<file path="src/rtl/vga_timing_gen.sv">
// vga_timing_gen: parametrised VGA raster timing generator with strobes and frame counter; define VGA_TEST_PATTERN_EN to add an rgb colour-bar output
module vga_timing_gen #(
  parameter int CW             = 11,
  parameter int HOR_PIXELS     = 1024,
  parameter int HOR_SYNC_START = 1048,
  parameter int HOR_SYNC_END   = 1184,
  parameter int HOR_TOTAL      = 1344,
  parameter int VER_PIXELS     = 768,
  parameter int VER_SYNC_START = 771,
  parameter int VER_SYNC_END   = 777,
  parameter int VER_TOTAL      = 806,
  parameter bit HSYNC_POL      = 1'b1,
  parameter bit VSYNC_POL      = 1'b1,
  parameter int FCW            = 16
) (
  input  logic           clk,
  input  logic           rst,
  input  logic           en,
  output logic [CW-1:0]  hcount,
  output logic [CW-1:0]  vcount,
  output logic           hblnk,
  output logic           vblnk,
  output logic           hsync,
  output logic           vsync,
  output logic           line_start,
  output logic           frame_start,
  output logic [FCW-1:0] frame_cnt
`ifdef VGA_TEST_PATTERN_EN
  ,
  output logic [11:0]    rgb
`endif
);
  if (!(HOR_PIXELS <= HOR_SYNC_START && HOR_SYNC_START < HOR_SYNC_END && HOR_SYNC_END <= HOR_TOTAL)) begin : g_hchk
    $error("vga_timing_gen: horizontal timing parameters out of order");
  end
  if (!(VER_PIXELS <= VER_SYNC_START && VER_SYNC_START < VER_SYNC_END && VER_SYNC_END <= VER_TOTAL)) begin : g_vchk
    $error("vga_timing_gen: vertical timing parameters out of order");
  end
  if (HOR_TOTAL > 2 ** CW || VER_TOTAL > 2 ** CW) begin : g_wchk
    $error("vga_timing_gen: CW too narrow for HOR_TOTAL/VER_TOTAL");
  end
  logic [CW-1:0] hn, vn;
  logic hw, vw, hb, vb, hs, vs;
  // next raster position and its decode; flags are registered from these so they line up with the counters
  always_comb begin
    hw = hcount == CW'(HOR_TOTAL - 1);
    vw = vcount == CW'(VER_TOTAL - 1);
    hn = hw ? '0 : hcount + CW'(1);
    vn = hw ? (vw ? '0 : vcount + CW'(1)) : vcount;
    hb = int'(hn) >= HOR_PIXELS;
    vb = int'(vn) >= VER_PIXELS;
    hs = int'(hn) >= HOR_SYNC_START && int'(hn) < HOR_SYNC_END;
    vs = int'(vn) >= VER_SYNC_START && int'(vn) < VER_SYNC_END;
  end
  // raster state; en low holds everything except the strobes, which drop so a frozen wrap is never replayed
  always_ff @(posedge clk) begin
    if (rst) begin
      hcount      <= '0;
      vcount      <= '0;
      hblnk       <= 1'b0;
      vblnk       <= 1'b0;
      hsync       <= !HSYNC_POL;
      vsync       <= !VSYNC_POL;
      line_start  <= 1'b0;
      frame_start <= 1'b0;
      frame_cnt   <= '0;
    end else if (en) begin
      hcount      <= hn;
      vcount      <= vn;
      hblnk       <= hb;
      vblnk       <= vb;
      hsync       <= hs ? HSYNC_POL : !HSYNC_POL;
      vsync       <= vs ? VSYNC_POL : !VSYNC_POL;
      line_start  <= hw;
      frame_start <= hw & vw;
      frame_cnt   <= frame_cnt + FCW'(hw & vw);
    end else begin
      line_start  <= 1'b0;
      frame_start <= 1'b0;
    end
  end
`ifdef VGA_TEST_PATTERN_EN
  logic [2:0] bar;
  always_comb bar = 3'(int'(hn) / (HOR_PIXELS / 8));
  // eight vertical colour bars, black in blanking
  always_ff @(posedge clk) begin
    if (rst) rgb <= 12'h000;
    else if (en) rgb <= (hb | vb) ? 12'h000 : {{4{bar[2]}}, {4{bar[1]}}, {4{bar[0]}}};
  end
`endif
endmodule

</file>
<file path="config.mk">
export PLATFORM = asap7
export DESIGN_NAME = vga_timing_gen
export DESIGN_NICKNAME = d
export VERILOG_FILES = /design/src/rtl/vga_timing_gen.sv
export SDC_FILE = /design/constraint.sdc
export NUM_CORES = 1
export LEC_CHECK = 0
export BUFFER_PORTS_ARGS = -buffer_cell BUFx2_ASAP7_75t_R
export CELL_PAD_IN_SITES_DETAIL_PLACEMENT = 1
export CELL_PAD_IN_SITES_GLOBAL_PLACEMENT = 1
export CORE_ASPECT_RATIO = 1.5
export CORE_MARGIN = 1.5
export CORE_UTILIZATION = 47
export CORNER = BC
export CTS_CLUSTER_SIZE = 25
export DETAILED_ROUTE_END_ITERATION = 8
export PLACE_DENSITY_LB_ADDON = 0.1
export RECOVER_POWER = 25
export SETUP_SLACK_MARGIN = 5.0
export SKIP_LAST_GASP = 1
export SLEW_MARGIN = 30
export SYNTH_ARGS = -nofsm -noshare
export SYNTH_HDL_FRONTEND = slang
export SYNTH_SLANG_ARGS = --single-unit
export TNS_END_PERCENT = 50
</file>
<file path="constraint.sdc">
# times in ps, capacitances in fF
create_clock -name clk -period 410 [get_ports clk]
set_input_delay 82 -clock clk [delete_from_list [all_inputs] [get_ports clk]]
set_output_delay 82 -clock clk [all_outputs]
set_load 2 [all_outputs]
</file>
==> results of run 1 <==
-- state kept, by name (all words and copies together) (netlist names) --
signal / flops
line_start: 1
vcount: 11
hsync: 1
vsync: 1
hcount: 11
frame_start: 1
frame_cnt: 16
vblnk: 1
-- final timing paths --
check,end,depth (start not counted),start
worst min-delay path,vblnk$_SDFFE_PP0P_,2,vblnk$_SDFFE_PP0P_
worst min register to register,vblnk$_SDFFE_PP0P_,2,vblnk$_SDFFE_PP0P_
worst max-delay path,frame_cnt[1]$_SDFFE_PP0P_,6,hcount[0]$_SDFFE_PP0P_
worst max register to register,frame_cnt[1]$_SDFFE_PP0P_,6,hcount[0]$_SDFFE_PP0P_
-- where the power goes --
| group | switching (mW) | total, mW | internal, mW |
|---|---|---|---|
| Combinational | 0.00949 | 0.0155 | 0.00597 |
| Clock | 0.0487 | 0.0685 | 0.0197 |
| Sequential | 0.00227 | 0.161 | 0.159 |
-- area by class of cell --
class,count,area [um2],area share
Sequential cell,43,12.5,0.309
Inverter,47,2.07,0.0510
Timing Repair Buffer,48,3.51,0.0866
Clock buffer,6,0.437,0.0108
Multi-Input combinational cell,187,19.8,0.487
Tap cell,78,2.27,0.0560
-- cell usage in the layout, fill, tap and decap left out, drive strengths merged, types with 5 or more instances in the layout --
cell,n
BUF,54
INV,47
DFFHQN,43
OR3,25
AND3,19
AND2,17
OR4,16
XNOR2,15
NAND2,13
OAI21,12
AO21,10
OA21,10
OR5,10
NOR2,9
OR2,6
AOI21,5
AND5,5
OA211,5
-- critical path: stages, from the launching register on --
cell      delay [ps]
DFFHQNx1          52
OR5x1             55
OR5x2             51
OR5x1             60
OR3x4             46
XNOR2x2           23
AND2x2            14
-- per-layer routing --
metal / track usage / share of wire / wire length [um] / up-vias
M7: 0 / 0 / 0 / -
M6: 0 / 0 / 0 / 0
M2: 0.130 / 0.34 / 260 / 1434
M3: 0.159 / 0.56 / 422 / 101
M4: 0.0229 / 0.061 / 46 / 33
M1: - / - / - / 1073
M5: 0.0253 / 0.034 / 26 / 0
-- metrics by stage --
step | total power, mW | cell area [um2] | setup WS, ps
after floorplan | 0.180 | 35.8 | 129
after global placement | 0.183 | 40.2 | 103
after detailed placement | 0.183 | 40.2 | 99.1
after CTS | 0.247 | 40.6 | 99.8
after global routing | 0.252 | 40.6 | 91.6
final | 0.245 | 40.6 | 99.5
-- cells by family after synthesis --
logic type      share of synthesized area
buf+inv                            0.0985
simple gates                        0.340
flops                               0.350
compound gates                      0.143
xor+xnor                           0.0684
==> impl_results.md, run 1 <==
- Startpoint types: flop
- Fin Clk Skew: 3.28 ps
- Fill cells: 583
- Mapped Cells: approximately 300
- Setup violators final: 0
- DP HPWL: 588 um
- Crit Path Class: flop to flop
- Area Growth Syn to Fin: 13.3%
- Die Height: 13.7 um
- Synth warn: 1
- CP Max Fanout: 12
- CTS buffer count: 5
- Outcome: complete, no violations
- Yosys top cell by area: DFFHQNx1
- Clock sink total: 43
- Ports: 47
- Prevailing post-synth register cell: DFFHQNx1
- Seq/Total Area, Yosys: 0.350
- Top-count cell post-synth: INVx1
- Initial DRC Count: 54
- CP required: 443 ps
- CTS tree: done
- Synth top cells by count: INVx1, DFFHQNx1, OR3x1, AND3x1
- Worst path arrival time: 343 ps
- CTS clock-pin slew for the worst setup and hold paths: ~27 ps
- Core footprint: 74.5 um2
- Min cycle time layout: a little over 300 ps
- Largest net degree at the start of global routing: 27
- Routed len/inst: 1.85 um
- Final Core Density: 0.545
- R2R setup slack: 99 ps
- Overflow after GRT: 0
- Antenna-violating nets left: 0
- GRT Overall Usage: 0.0701
- Vias per cell: 6.46
- Post-cts repair resize count: 0
- Post-synth cell types: 33
- Yosys top cell area share: 0.350
- Synth Net Count: 298
- Post-CTS setup repair buffer count: 0
- Cell Rows: 39
- PortBufs: 46
- Number of global-route vias before repair: 2626
- CTS Buffer Depth: 2
- Maximum VDD drop: 0.00164 V
- Worst min path class: flop to flop
- Pwr dens: 6030 nW/um2
- Hold_buf cts: 0
- Register bit total from synthesis: 43
- Inst Count DP: roughly 400
- Ant. Diodes: 0
- MaxCap Viol Count: 0
- Htree depth: 2
- DIE AREA: ~140 um2
- Non-Filler Instances: 409
- Crit. End Element: flop
- Fmax: 3220 MHz
- First drt pass iteration count: 3
- Width of the die: 10.1 um
- Share of layout cells above drive strength 1: 0.344
- Slew @ Worst Pin: 80.8 ps
- Mapped Avg Cell Area: 0.121 um2
- Post-Synthesis Cell Area: 35.8 um2
- Slew margin rel.: 0.748
- Setup_tns: 0 ps
- DRT Wirelength: 755 um
- Final estimated routing congestion in global placement: 0.537
- CTS root buffer: BUFx2
- Pins over their slew limit: 0
- Leakage: approximately 26 nW
- Unrepaired setup endpoints after global routing: false
- Async SR Flop Fraction: 0
- Part of the cycle the worst path needs: 0.757
- Final Hold Violating Endpoints: 0
- Synth top area cells: DFFHQNx1, INVx1, XNOR2x2, OR3x1, AND3x1
- First-pass GRT wire length: 1.26 mm
- Worst-Skew Late Latency: 40 ps
- Final net count: approximately 340
- Routed via count: 2641
- Hold WS: 46.8 ps
- Starting Density: 0.481
- # DRC: 0
Note: power is estimated with default switching activity, not from simulation.
==> run 2, diff against run 1 <==
--- a/config.mk
+++ b/config.mk
@@ -5,12 +5,13 @@
 export SDC_FILE = /design/constraint.sdc
 export NUM_CORES = 1
 export LEC_CHECK = 0
+export ABC_AREA = 1
 export BUFFER_PORTS_ARGS = -buffer_cell BUFx2_ASAP7_75t_R
 export CELL_PAD_IN_SITES_DETAIL_PLACEMENT = 1
 export CELL_PAD_IN_SITES_GLOBAL_PLACEMENT = 1
 export CORE_ASPECT_RATIO = 1.5
 export CORE_MARGIN = 1.5
-export CORE_UTILIZATION = 47
+export CORE_UTILIZATION = 41
 export CORNER = BC
 export CTS_CLUSTER_SIZE = 25
 export DETAILED_ROUTE_END_ITERATION = 8
==> constraint.sdc (replaced) <==
# times in ps, capacitances in fF
create_clock -name clk -period 265 [get_ports clk]
set_input_delay 53 -clock clk [delete_from_list [all_inputs] [get_ports clk]]
set_output_delay 53 -clock clk [all_outputs]
set_load 2 [all_outputs]
==> run 2 against run 1 <==
- final cell count grew 27%
- count of clock-buffer cells in the layout is the same
- non-clock buffer count grew 2
- synthesized cell count grew 29%
- cell area grew 26%
- setup slack lost 76 ps
- die area grew 33%
- flip-flop and latch count is the same
- routed wire length grew 36%
- highest routed layer unchanged
==> impl_results.md, run 2 <==
- Share of layout cells above drive strength 1: 0.325
- DP HPWL: 824 um
- Biggest register: frame_cnt
- Synth Net Count: 385
- First-pass GRT wire length: 1.64 mm
- Final estimated routing congestion in global placement: 0.538
- Width of the die: about 12 um
- Die Height: 15.9 um
- CTS buffer count: 5
- Startpoint types: flop
- Area of the multi-input gates: 28.3 um2
- Setup ws final: roughly 23 ps
- Post-synth cell types: 35
- Fin Clk Skew: 3.04 ps
- Antenna-violating nets left: 0
- CTS clock-pin slew for the worst setup and hold paths: 20 ps
- Final net count: 426
- Initial DRC Count: 39
- Pins over their slew limit: 0
- Crit. End Element: flop
- Fill cells: between 700 and 800
- Worst path arrival time: 276 ps
- Min cycle time layout: approximately 240 ps
- Routed via count: 3188
- Register bit total from synthesis: 43
- Fmax: just over 4000 MHz
- Final Hold Violating Endpoints: 0
- R2R setup slack: 23 ps
- Largest net degree at the start of global routing: 29
- Mapped Avg Cell Area: ~0.12 um2
- Final instance area: around 51 um2
- Overflow after GRT: 0
- Ant. Diodes: 0
- Htree depth: 2
- PortBufs: 46
- Number of global-route vias before repair: 3278
- Most frequent cells in the layout: INVx1, BUFx2, NAND2x1
- Cell Rows: 47
- Setup_tns: 0 ps
- Synth top area cells: DFFHQNx1, NAND2x1, NOR2x1, NAND3x1, AOI21x1
- Prevailing post-synth register cell: DFFHQNx1
- Worst min path class: primary input to flop
- Ports: 47
- Synth warn: 1
- Unrepaired setup endpoints after global routing: false
- Sequential cell area: 12.5 um2
- Routed len/inst: 1.99 um
- Mapped Cells: 382
- Placed cell area: 50.8 um2
- Setup violators final: 0
- CTS tree: done
- First drt pass iteration count: 2
- DIE AREA: 185 um2
- Yosys top cell by area: DFFHQNx1
- Yosys top cell area share: 0.275
- DRT Wirelength: roughly 1.0 mm
- CP Max Fanout: 10
- Regs by FF count: frame_cnt: 16 flops, hcount: 11 flops, vcount: 11 flops
- Vias per cell: 6.15
- Post-Synthesis Cell Area: 45.6 um2
- # DRC: 0
- Commonest non-fill, non-tap cell in the layout: INVx1
- MaxCap Viol Count: 0
- Core footprint: ~110 um2
- CTS root buffer: BUFx4
- Top-count cell post-synth: INVx1
- CP required: about 300 ps
- Slew @ Worst Pin: 97.9 ps
- Leakage: 29.8 nW
- Hold WS: around 36 ps
- Maximum VDD drop: approximately 0.0032 V
- Slew margin rel.: 0.694
- DP Worst Slack: 28.2 ps
- Synth top cells by count: INVx1, NAND2x1, DFFHQNx1, NOR2x1, OA21x2
- Part of the cycle the worst path needs: 0.913
- Pwr dens: 9630 nW/um2
- Clock sink total: 43
- Hold_buf cts: 0
- Seq/Total Area, Yosys: 0.275
- Final Core Density: 0.471
- CTS Buffer Depth: 2
- Post-CTS setup repair buffer count: 0
- Worst-Skew Late Latency: between 40 and 50 ps
- Async SR Flop Fraction: 0
- Area Growth Syn to Fin: 12.5%
- Starting Density: 0.419
- GRT Overall Usage: 0.0701
- Crit Path Class: flop to flop
- Max reg flops: 16
- Post-cts repair resize count: 0
- Outcome: complete, no violations
[run 2: cells by family (layout without fill, tap and decap cells)]
| group | count (synthesis) | in the layout | share of synthesized area |
|---|---|---|---|
| buffers and inverters | 82 | 124 | 0.101 |
| AND/OR/NAND/NOR | 167 | 167 | 0.398 |
| flip-flops | 43 | 43 | 0.275 |
| XOR/XNOR | 8 | 8 | 0.0284 |
| AO/OA/AOI/OAI | 82 | 82 | 0.198 |
[run 2: critical path, stage by stage, from the launching register on]
cell,delay (ps)
DFFHQNx1,67
INVx8,12
NOR2x1,14
NAND2x2,15
NOR2x2,24
NAND3x1,36
NOR2x2,18
NAND3x1,19
OAI21x1,11
AOI21x1,12
[run 2: where the power goes]
part	internal (mW)	switching (mW)
Combinational	0.0366	0.0495
Sequential	0.251	0.0150
Clock	0.0543	0.0876
Total	0.342	0.152
[run 2: cell type report]
cell class                      instances  area share
Clock buffer                            6      0.0114
Sequential cell                        43       0.244
Multi-Input combinational cell        257       0.551
Clock inverter                          2     0.00284
Inverter                               66      0.0628
Timing Repair Buffer                   50      0.0741
Tap cell                               94      0.0534
[run 2: per-layer routing]
layer / up-vias / wire length [um] / track usage
M1: 1304 / - / -
M2: 1759 / 354 / 0.123
M3: 90 / 603 / 0.176
M4: 35 / 43 / 0.0163
M5: 0 / 28 / 0.0182
M6: 0 / 0 / 0
M7: - / 0 / 0
[run 2: worst paths after layout]
kind,start,endpoint,cells past startpoint
max,hcount[6]$_SDFFE_PP0P_,frame_cnt[6]$_SDFFE_PP0P_,9
min,rst,hsync$_SDFFE_PP0P_,2
max reg2reg,hcount[6]$_SDFFE_PP0P_,frame_cnt[6]$_SDFFE_PP0P_,9
min reg2reg,vblnk$_SDFFE_PP0P_,vblnk$_SDFFE_PP0P_,1
[run 2: through the flow]
stage / std cells / total power, mW
floorplan: 382 / 0.348
global placement: 510 / 0.363
detailed placement: 510 / 0.363
CTS: 518 / 0.499
global route: 518 / 0.509
finish: 518 / 0.494
==> run 3, diff against run 2 <==
--- a/config.mk
+++ b/config.mk
@@ -9,10 +9,11 @@
 export BUFFER_PORTS_ARGS = -buffer_cell BUFx2_ASAP7_75t_R
 export CELL_PAD_IN_SITES_DETAIL_PLACEMENT = 1
 export CELL_PAD_IN_SITES_GLOBAL_PLACEMENT = 1
-export CORE_ASPECT_RATIO = 1.5
+export CORE_ASPECT_RATIO = 1.2
 export CORE_MARGIN = 1.5
 export CORE_UTILIZATION = 41
 export CORNER = BC
+export CTS_BUF_LIST = BUFx8_ASAP7_75t_R BUFx16f_ASAP7_75t_R
 export CTS_CLUSTER_SIZE = 25
 export DETAILED_ROUTE_END_ITERATION = 8
 export PLACE_DENSITY_LB_ADDON = 0.1
==> run 3 against run 2 <==
- sequential share of layout area down 0.21 points
- routed wire length decreased by 3.5%
- register-to-register slack improved by 3 ps
- critical path type unchanged
==> impl_results.md, run 3 (same netlist as run 2, synthesis figures left out) <==
- Outcome: complete, no violations
- Largest net degree at the start of global routing: 29
- Slew margin rel.: 0.734
- Final estimated routing congestion in global placement: 0.534
- Regs by FF count: frame_cnt: 16 flops, hcount: 11 flops, vcount: 11 flops
- Worst min path class: flop to flop
- Share of layout cells above drive strength 1: 0.331
- CP Max Fanout: 6
- Commonest non-fill, non-tap cell in the layout: INVx1
- CTS Buffer Depth: 2
- Final net count: 428
- PortBufs: 46
- Startpoint types: flop
- Number of global-route vias before repair: 3273
- Pwr dens: about 11000 nW/um2
- Crit Path Class: flop to flop
- Pins over their slew limit: 0
- Vias per cell: 6.22
- Initial DRC Count: 66
- MaxCap Viol Count: 0
- M2 WL: 403 um
- Die Height: between 10 and 15 um
- Pwr Total: 573 uW
- Most frequent cells in the layout: INVx1, BUFx2, NAND2x1
- Maximum VDD drop: a little over 0.004 V
- Fin Clk Skew: between 2 and 3 ps
- First drt pass iteration count: 4
- Routed len/inst: between 1.5 and 2 um
- Slew @ Worst Pin: roughly 85 ps
- DRT Wirelength: 993 um
- Worst r2r src: hcount[0]$_SDFFE_PP0P_
- Worst path arrival time: about 270 ps
- First-pass GRT wire length: 1.62 mm
- CP Launch Point: hcount[0]$_SDFFE_PP0P_
- DIE AREA: 184 um2
- Min cycle time layout: 239 ps
- DP HPWL: 798 um
- Width of the die: 12.6 um
- CTS tree: done
- Post-cts repair resize count: 0
- CTS buffer count: 5
- Ant. Diodes: 0
- CP required: ~300 ps
- Overflow after GRT: 0
- Clock sink total: between 40 and 50
- Crit. End Element: flop
- Max reg flops: 16
- Fmax: 4190 MHz
- # DRC: 0
- Routed via count: around 3200
- CTS root buffer: BUFx8
- Starting Density: 0.419
- Fill cells: 777
- Antenna-violating nets left: 0
- CTS clock-pin slew for the worst setup and hold paths: 15 ps
- Part of the cycle the worst path needs: 0.901
- Setup_tns: 0 ps
- Core footprint: 109 um2
- Area Growth Syn to Fin: 13.5%
- Setup violators final: 0
- Hold_buf cts: 0
- M3 Wirelength: roughly 520 um
- Final Hold Violating Endpoints: 0
- Worst-Skew Late Latency: 38 ps
- Leakage: 30.5 nW
- GRT Overall Usage: 0.0679
- Hold_sp: frame_cnt[6]$_SDFFE_PP0P_
- Htree depth: 2
- Routed length on M4: 44 um
- Post-CTS setup repair buffer count: 0
- Cell Rows: 42
- Ports: 47
- Biggest register: frame_cnt
- Unrepaired setup endpoints after global routing: false
-- run 3: cell count changes in the layout (fill, tap and decap cells not counted) --
cell     delta
BUFx16f     +1
BUFx2       -1
BUFx3       +4
BUFx4       -5
BUFx6f      -2
BUFx8       +5
NOR2x1      -1
NOR2x2      +1
-- run 3: final timing paths --
path	end	slack [ps]	cells past startpoint
setup / recovery	vsync$_SDFFE_PP0P_	26	11
hold / removal	frame_cnt[6]$_SDFFE_PP0P_	41	1
hold reg to reg	frame_cnt[6]$_SDFFE_PP0P_	41	1
setup reg to reg	vsync$_SDFFE_PP0P_	26	11
-- run 3: area by class of cell --
cell class / count / area (um2) / share of cell area
Tap cell: 84 / 2.45 / 0.0473
Timing Repair Buffer: 52 / 3.86 / 0.0746
Sequential cell: 43 / 12.5 / 0.242
Clock buffer: 6 / 1.20 / 0.0231
Inverter: 66 / 3.22 / 0.0623
Multi-Input combinational cell: 257 / 28.3 / 0.548
Clock inverter: 2 / 0.146 / 0.00282
-- run 3: per-layer routing --
metal / up-vias / GRT usage / part of all wire
M7: - / 0 / 0
M6: 0 / 0 / 0
M5: 0 / 0.0157 / 0.026
M4: 29 / 0.0175 / 0.044
M3: 92 / 0.151 / 0.52
M2: 1743 / 0.141 / 0.41
M1: 1307 / - / -
-- run 3: where the power goes --
group / leakage [nW] / internal (mW) / total [mW] / switching [mW]
Combinational: 22.3 / 0.0365 / 0.0864 / 0.0499
Sequential: 7.03 / 0.253 / 0.267 / 0.0144
Clock: 1.19 / 0.123 / 0.220 / 0.0965
Total: 30.5 / 0.413 / 0.573 / 0.161
-- run 3: stage by stage --
step / instances / utilization / area [um2] / setup slack (ps) / hold slack, ps
6_report: 510 / 0.475 / 51.8 / 26.2 / 41.4
5_1_grt: 510 / 0.475 / 51.8 / 11.7 / 42.2
4_1_cts: 510 / 0.476 / 51.9 / 32.5 / 41.8
3_5_place_dp: 502 / 0.464 / 50.5 / 29.9 / 41.4
3_3_place_gp: 502 / 0.464 / 50.5 / 33.7 / 41.3
2_1_floorplan: 382 / - / 45.6 / 51.5 / 39.7
-- run 3: worst max-delay path, cell delays in order, from the launching register on --
cell      delay [ps]
DFFHQNx1          44
NOR2x1            25
NAND2x1           31
NOR2x1            24
NAND2x2           23
NOR2x1            12
AOI21x1           11
NOR2x1            13
NAND2x1           15
NOR3x1            16
NAND2x1           12
AOI21x1            8
